$ cat src/rtl/df_load_rsp_pkg.sv
// rtl/df_load_rsp_pkg.sv - shared state type, load op codes and load-op decode for the DF load response
package df_load_rsp_pkg;

   typedef enum logic [1:0] {
      IDLE = 2'd0,
      WAIT = 2'd1,
      HOLD = 2'd2
   } df_ld_state_t;

   localparam logic [7:0] EXE_LB_OP  = 8'b1110_0000;
   localparam logic [7:0] EXE_LH_OP  = 8'b1110_0001;
   localparam logic [7:0] EXE_LW_OP  = 8'b1110_0011;
   localparam logic [7:0] EXE_LBU_OP = 8'b1110_0100;
   localparam logic [7:0] EXE_LHU_OP = 8'b1110_0101;

   // Byte-enable polarity: a BE bit equal to BE_ON selects that lane.
   localparam logic       BE_ON         = 1'b1;
   localparam logic [4:0] REG_ZERO_ADDR = 5'd0;

   function automatic logic is_load_op(input logic [7:0] op);
      return (op == EXE_LB_OP) || (op == EXE_LBU_OP) || (op == EXE_LH_OP) ||
             (op == EXE_LHU_OP) || (op == EXE_LW_OP);
   endfunction

endpackage

$ cat src/rtl/df_load_rsp_load_extend.sv
// rtl/df_load_rsp_load_extend.sv - lane select and sign/zero extension of a returned load word
module df_load_rsp_load_extend
   import df_load_rsp_pkg::*;
(
   input  logic [7:0]  alu_op,
   input  logic [3:0]  be,
   input  logic [31:0] rdata,
   output logic [31:0] result
);

   logic [3:0]  sel;
   logic [7:0]  byte_v;
   logic [15:0] half_v;
   logic        byte_ok;
   logic        half_ok;

   always_comb begin
      sel     = BE_ON ? be : ~be;
      byte_v  = '0;
      half_v  = '0;
      byte_ok = 1'b1;
      half_ok = 1'b1;
      result  = '0;

      case (sel)
         4'b0001: byte_v = rdata[7:0];
         4'b0010: byte_v = rdata[15:8];
         4'b0100: byte_v = rdata[23:16];
         4'b1000: byte_v = rdata[31:24];
         default: byte_ok = 1'b0;
      endcase

      case (sel)
         4'b0011: half_v = rdata[15:0];
         4'b1100: half_v = rdata[31:16];
         default: half_ok = 1'b0;
      endcase

      // An illegal lane pattern for the op yields zero data.
      case (alu_op)
         EXE_LB_OP:  if (byte_ok) result = {{24{byte_v[7]}}, byte_v};
         EXE_LBU_OP: if (byte_ok) result = {24'd0, byte_v};
         EXE_LH_OP:  if (half_ok) result = {{16{half_v[15]}}, half_v};
         EXE_LHU_OP: if (half_ok) result = {16'd0, half_v};
         EXE_LW_OP:  if (sel == 4'b1111) result = rdata;
         default:    result = '0;
      endcase
   end

endmodule

$ cat src/rtl/df_load_rsp.sv
// rtl/df_load_rsp.sv - DF-stage load response consumer: stall while waiting, extend, buffer under WB stall
module df_load_rsp
   import df_load_rsp_pkg::*;
#(
   parameter int TIMEOUT_CYC = 64
) (
   input  logic        CLK,
   input  logic        RST,
   input  logic        STALL_WB,
   input  logic [7:0]  DF_ALU_OP,
   input  logic        DF_GPR_WE,
   input  logic [31:0] DF_GPR_WDATA,
   input  logic [4:0]  DF_GPR_WADDR,
   input  logic [3:0]  DF_SRAM_DATA_BE,
   input  logic [31:0] SRAM_RDATA,
   input  logic        SRAM_RVALID,
   output logic        STALL_REQ,
   output logic        WB_GPR_WE,
   output logic [31:0] WB_GPR_WDATA,
   output logic [4:0]  WB_GPR_WADDR,
   output logic        LOAD_TIMEOUT
);

   localparam int CNT_W = (TIMEOUT_CYC < 2) ? 1 : $clog2(TIMEOUT_CYC + 1);
   localparam logic [CNT_W-1:0] CNT_MAX = CNT_W'(TIMEOUT_CYC);

   df_ld_state_t     state_q, state_d;
   logic             wb_we_q, wb_we_d;
   logic [31:0]      wb_wdata_q, wb_wdata_d;
   logic [4:0]       wb_waddr_q, wb_waddr_d;
   logic             buf_we_q, buf_we_d;
   logic [31:0]      buf_wdata_q, buf_wdata_d;
   logic [4:0]       buf_waddr_q, buf_waddr_d;
   logic [CNT_W-1:0] cnt_q, cnt_d;
   logic             timeout_q, timeout_d;
   logic             is_ld;
   logic [31:0]      ext_data;

   df_load_rsp_load_extend u_load_extend (
      .alu_op (DF_ALU_OP),
      .be     (DF_SRAM_DATA_BE),
      .rdata  (SRAM_RDATA),
      .result (ext_data)
   );

   always_comb begin
      state_d     = state_q;
      wb_we_d     = wb_we_q;
      wb_wdata_d  = wb_wdata_q;
      wb_waddr_d  = wb_waddr_q;
      buf_we_d    = buf_we_q;
      buf_wdata_d = buf_wdata_q;
      buf_waddr_d = buf_waddr_q;
      cnt_d       = '0;
      timeout_d   = timeout_q;
      STALL_REQ   = 1'b0;
      is_ld       = is_load_op(DF_ALU_OP);

      case (state_q)
         IDLE: begin
            if (is_ld && SRAM_RVALID) begin
               if (STALL_WB) begin
                  buf_we_d    = DF_GPR_WE;
                  buf_wdata_d = ext_data;
                  buf_waddr_d = DF_GPR_WADDR;
                  state_d     = HOLD;
                  STALL_REQ   = 1'b1;
               end else begin
                  wb_we_d    = DF_GPR_WE;
                  wb_wdata_d = ext_data;
                  wb_waddr_d = DF_GPR_WADDR;
               end
            end else if (is_ld) begin
               STALL_REQ = 1'b1;
               state_d   = WAIT;
               if (!STALL_WB) begin
                  wb_we_d    = 1'b0;
                  wb_wdata_d = '0;
                  wb_waddr_d = REG_ZERO_ADDR;
               end
            end else if (!STALL_WB) begin
               wb_we_d    = DF_GPR_WE;
               wb_wdata_d = DF_GPR_WDATA;
               wb_waddr_d = DF_GPR_WADDR;
            end
         end
         WAIT: begin
            // EX/DF is frozen while we wait, so DF_* still describe this load.
            if (SRAM_RVALID && STALL_WB) begin
               buf_we_d    = DF_GPR_WE;
               buf_wdata_d = ext_data;
               buf_waddr_d = DF_GPR_WADDR;
               state_d     = HOLD;
               STALL_REQ   = 1'b1;
            end else if (SRAM_RVALID) begin
               wb_we_d    = DF_GPR_WE;
               wb_wdata_d = ext_data;
               wb_waddr_d = DF_GPR_WADDR;
               state_d    = IDLE;
            end else begin
               STALL_REQ = 1'b1;
               cnt_d     = (cnt_q == CNT_MAX) ? cnt_q : cnt_q + 1'b1;
               if (TIMEOUT_CYC != 0 && cnt_d == CNT_MAX) timeout_d = 1'b1;
               if (!STALL_WB) begin
                  wb_we_d    = 1'b0;
                  wb_wdata_d = '0;
                  wb_waddr_d = REG_ZERO_ADDR;
               end
            end
         end
         HOLD: begin
            if (STALL_WB) begin
               STALL_REQ = 1'b1;
            end else begin
               wb_we_d    = buf_we_q;
               wb_wdata_d = buf_wdata_q;
               wb_waddr_d = buf_waddr_q;
               state_d    = IDLE;
            end
         end
         default: state_d = IDLE;
      endcase
   end

   always_ff @(posedge CLK) begin
      if (RST) begin
         state_q     <= IDLE;
         wb_we_q     <= 1'b0;
         wb_wdata_q  <= '0;
         wb_waddr_q  <= REG_ZERO_ADDR;
         buf_we_q    <= 1'b0;
         buf_wdata_q <= '0;
         buf_waddr_q <= REG_ZERO_ADDR;
         cnt_q       <= '0;
         timeout_q   <= 1'b0;
      end else begin
         state_q     <= state_d;
         wb_we_q     <= wb_we_d;
         wb_wdata_q  <= wb_wdata_d;
         wb_waddr_q  <= wb_waddr_d;
         buf_we_q    <= buf_we_d;
         buf_wdata_q <= buf_wdata_d;
         buf_waddr_q <= buf_waddr_d;
         cnt_q       <= cnt_d;
         timeout_q   <= timeout_d;
      end
   end

   assign WB_GPR_WE    = wb_we_q;
   assign WB_GPR_WDATA = wb_wdata_q;
   assign WB_GPR_WADDR = wb_waddr_q;
   assign LOAD_TIMEOUT = timeout_q;

endmodule

$ cat config.mk
export PLATFORM = ihp-sg13g2
export DESIGN_NAME = df_load_rsp
export DESIGN_NICKNAME = d
export VERILOG_FILES = /design/src/rtl/df_load_rsp_pkg.sv /design/src/rtl/df_load_rsp_load_extend.sv /design/src/rtl/df_load_rsp.sv
export SDC_FILE = /design/constraint.sdc
export NUM_CORES = 1
export LEC_CHECK = 0
export ABC_AREA = 1
export BUFFER_PORTS_ARGS = -buffer_cell sg13g2_buf_1
export CAP_MARGIN = 25
export CORE_MARGIN = 20
export CORE_UTILIZATION = 55
export DETAILED_ROUTE_END_ITERATION = 7
export HOLD_SLACK_MARGIN = 0.06
export PLACE_DENSITY_LB_ADDON = 0.1
export SLEW_MARGIN = 25
export SYNTH_ARGS = -nofsm -noshare
export SYNTH_HDL_FRONTEND = slang
export SYNTH_SLANG_ARGS = --single-unit
$ cat constraint.sdc
create_clock -name CLK -period 1.5 [get_ports CLK]
set_input_delay 0.075 -clock CLK [delete_from_list [all_inputs] [get_ports CLK]]
set_output_delay 0.075 -clock CLK [all_outputs]
set_load 0.02 [all_outputs]
==> impl_metrics.yaml <==
run_status:
  run_status: "finished with violations"
  violations: "max-fanout violations"
grt:
  grt_first_pass_wirelength_microns: 40380
  grt_pass1_vias: 6148
  gr-usage-metal3_pct: 17.43
  busiest_layer: "Metal2"
  grt_max_degree: 17
  metal4_capacity_usage_during_global_routing_pct: 0.1169
  all_layer_global_routing_usage_pct: 11.18
  grt_overflow: 0
  grtUsagemetal2_pct: 28.47
  initial_antenna_violation_count: 0
die:
  placementRows: 35
  tapCellCount: 0
  die-height_microns: 176.8
  initial_core_util_pct: 57.08
  placeable_area_sq_mm: 0.01804
  design.portCount: 126
  die-area_sq_mm: 0.03126
  fp.dieW_microns: 176.8
clock_tree:
  clk_latency_ns: 0.34
  cts_tree: "done"
  htreeDepth: 4
  root_buffer_selected_by_cts: "buf_4"
  cts_buffers: 17
  clock_sink_count: 86
  cts_buffer_depth: 2
  cts.clk_slew.worst_paths_ns: 0.04
worst_setup_path:
  critPathMostFrequentCell: "inv_2"
  critical_path_required_ns: 1.71
  register_to_register_path_depth: 11
  worst-setup-path-type: "reg -> reg"
  regToRegStartpoint: "state_q[0]"
  worstSetupEndpointType: "register"
  crit_slowest_cell: "dfrbpq_1"
  cell_by_cell_trace_of_the_critical_path: "inv_1, nor2_2, inv_2, nor3_2, nor2_2, inv_2, a21oi_2, inv_2, buf_2, a221oi_1, a21oi_1"
  critPathArrivalTime_ns: 1.57
  reg2reg_setup_slack_ns: 0.14
  worstSetupStartpointType: "register"
  critical_register_to_register_path_endpoint: "WB_GPR_WDATA[16]"
  worst-path-max-fanout: 8
  critical-path-max-stage-delay_ns: 0.20
  worstSetupStartpoint: "state_q[0]"
timing:
  final_critical_path_setup_slack_ns: 0.1391
  slew_violations: 0
  timing.final.hold_violations: 0
  final.period_utilization_pct: 90.73
  skew_ns: 0.01166
  finalHoldWorstSlack_ns: 0.06728
  fmax_ghz: 0.7348
  timing.max_slew.rel_slack_pct: 90.89
  setup-violations-final: 0
  drv_fanout: 1
  fin_crit_ns: 1.361
  max_slew.worst_pin.slew_ns: 0.2285
logic_synthesis:
  mean_instance_size_in_the_synthesized_netlist_sq_um: 13.05
  post-synth-top-area-fraction_pct: 40.92
  ys_top_cells_by_count: "nand2_1 (193), o21ai_1 (89), dfrbpq_1 (86)"
  synth.area.top_cells: "dfrbpq_1 (41%), nand2_1 (14%), o21ai_1 (7.8%)"
  synth_seq_area_share_pct: 40.92
  post-synth-top-area-cell: "dfrbpq_1"
  synth.most_common_cell: "nand2_1"
  synthDistinctLibCells: 33
  synth_cells: 789
  synth.cell_area_sq_mm: 0.01029
  ys.flop_type: "dfrbpq_1"
  synth.yosys.warnings: 1
  yosys_register_bits: 86
placed_design:
  dp_cells: 1043
  dp_hpwl_microns: 20790
  pre_cts_ws_ns: 0.004940
  placed_area_sq_mm: 0.01222
  port_buffers: 125
  gp_congestion: 0.5633
pwr:
  p_per_area_mw_per_mm2: 400.0
  ir_worst_vdd_v: 0.01678
  total_leakage_power_uw: 0.3769
layout:
  final_cells: 1099
  finalNetCount: 1177
  layout.cell_area.non_filler_sq_mm: 0.01312
  n_antenna_cell: 0
  layout-drive-gt1-share_pct: 8.007
  area_growth_pct: 27.42
  utilization_after_layout_pct: 72.74
  layout.filler_cells: 898
routing:
  drtAntennaViolNets: 0
  drc: 0
  drt-initial-drc-count: 484
  via_count: 6361
  post_drt_wl_per_cell_microns: 23.49
  routed_wl_microns: 25820
  vias_per_cell: 5.788
  first_pass_detailed_route_iteration_total: 5
worst_hold_path:
  hp-class: "in -> reg"
  worst_hold_path.num_cells: 4
  holdCritStartpoint: "DF_GPR_WDATA[6]"
  min_to: "WB_GPR_WDATA[6]"
job:
  max-cap-violations: 0
-- where the power goes --
part / internal, uW / switching (uW) / total [uW]
sequential: 3210 / 47.5 / 3260
clock: 825 / 637 / 1460
combinational: 209 / 316 / 525
total: 4250 / 1000 / 5250
-- per-layer routing --
layer | vias up | wire [microns]
Metal1 | 3228 | -
Metal2 | 2830 | 12770
Metal3 | 293 | 11350
Metal4 | 10 | 1635
Metal5 | - | 57
-- critical path: cells and delay by family, from the launching register on --
family | cells | cell delay [ns]
compound gates | 3 | 0.39
buf+inv | 5 | 0.48
flops | 1 | 0.20
simple gates | 3 | 0.16
-- placed cells by master (no fill, tap or decap), types with 19 or more instances in the layout --
cell type / count
buf_1: 197
nand2_1: 193
o21ai_1: 89
dfrbpq_1: 86
tiehi: 86
a21oi_1: 78
inv_1: 72
nand3_1: 49
nor2b_1: 35
a221oi_1: 32
nor2_1: 30
dlygate4sd3_1: 25
buf_8: 24
buf_2: 19
-- layout make-up --
type,count,area (sq um),area share [%]
Clock buffer,17,391.9,2.988
Multi-Input combinational cell,579,5200,39.64
Sequential cell,86,4213,32.12
Clock inverter,10,54.43,0.4149
Inverter,71,420.9,3.209
Timing Repair Buffer,250,2214,16.87
Tie cell,86,624.2,4.758
-- through the flow --
stage,TNS [ns],power (uW)
3_5_place_dp,0,3768
5_1_grt,-0.004042,5423
4_1_cts,0,5256
3_3_place_gp,0,3755
2_1_floorplan,0,3555
6_report,0,5248
-- worst max-delay path by stage --
stage	end	slack, ns
after global placement	WB_GPR_WDATA[16]	0.09
after CTS	STALL_REQ	0.04
after floorplan	WB_GPR_WDATA[20]	0.33
final	WB_GPR_WDATA[16]	0.14
after detailed placement	WB_GPR_WDATA[16]	0.005
after global routing	WB_GPR_WDATA[16]	-0.004
-- flip-flops by register name, indices dropped and copies added, names as in the netlist --
register / cells
buf_wdata_q: 32
state_q: 2
buf_we_q: 1
WB_GPR_WE: 1
cnt_q: 7
LOAD_TIMEOUT: 1
WB_GPR_WDATA: 32
buf_waddr_q: 5
WB_GPR_WADDR: 5
-- cell families after synthesis --
kind of cell    after synthesis  synth area share, %
compound gates              220                21.94
xor+xnor                      5               0.7050
buf+inv                     123                8.530
flops                        86                40.92
other cells                   1              0.07050
simple gates                354                27.83
-- what timing repair did --
action	4_1_cts	5_1_grt
hold endpoints to repair	29	4
gates resized for setup	0	9
hold buffers	21	4
setup endpoints to repair	0	23
setup buffers	0	4
Note: power is estimated with default switching activity, not from simulation.
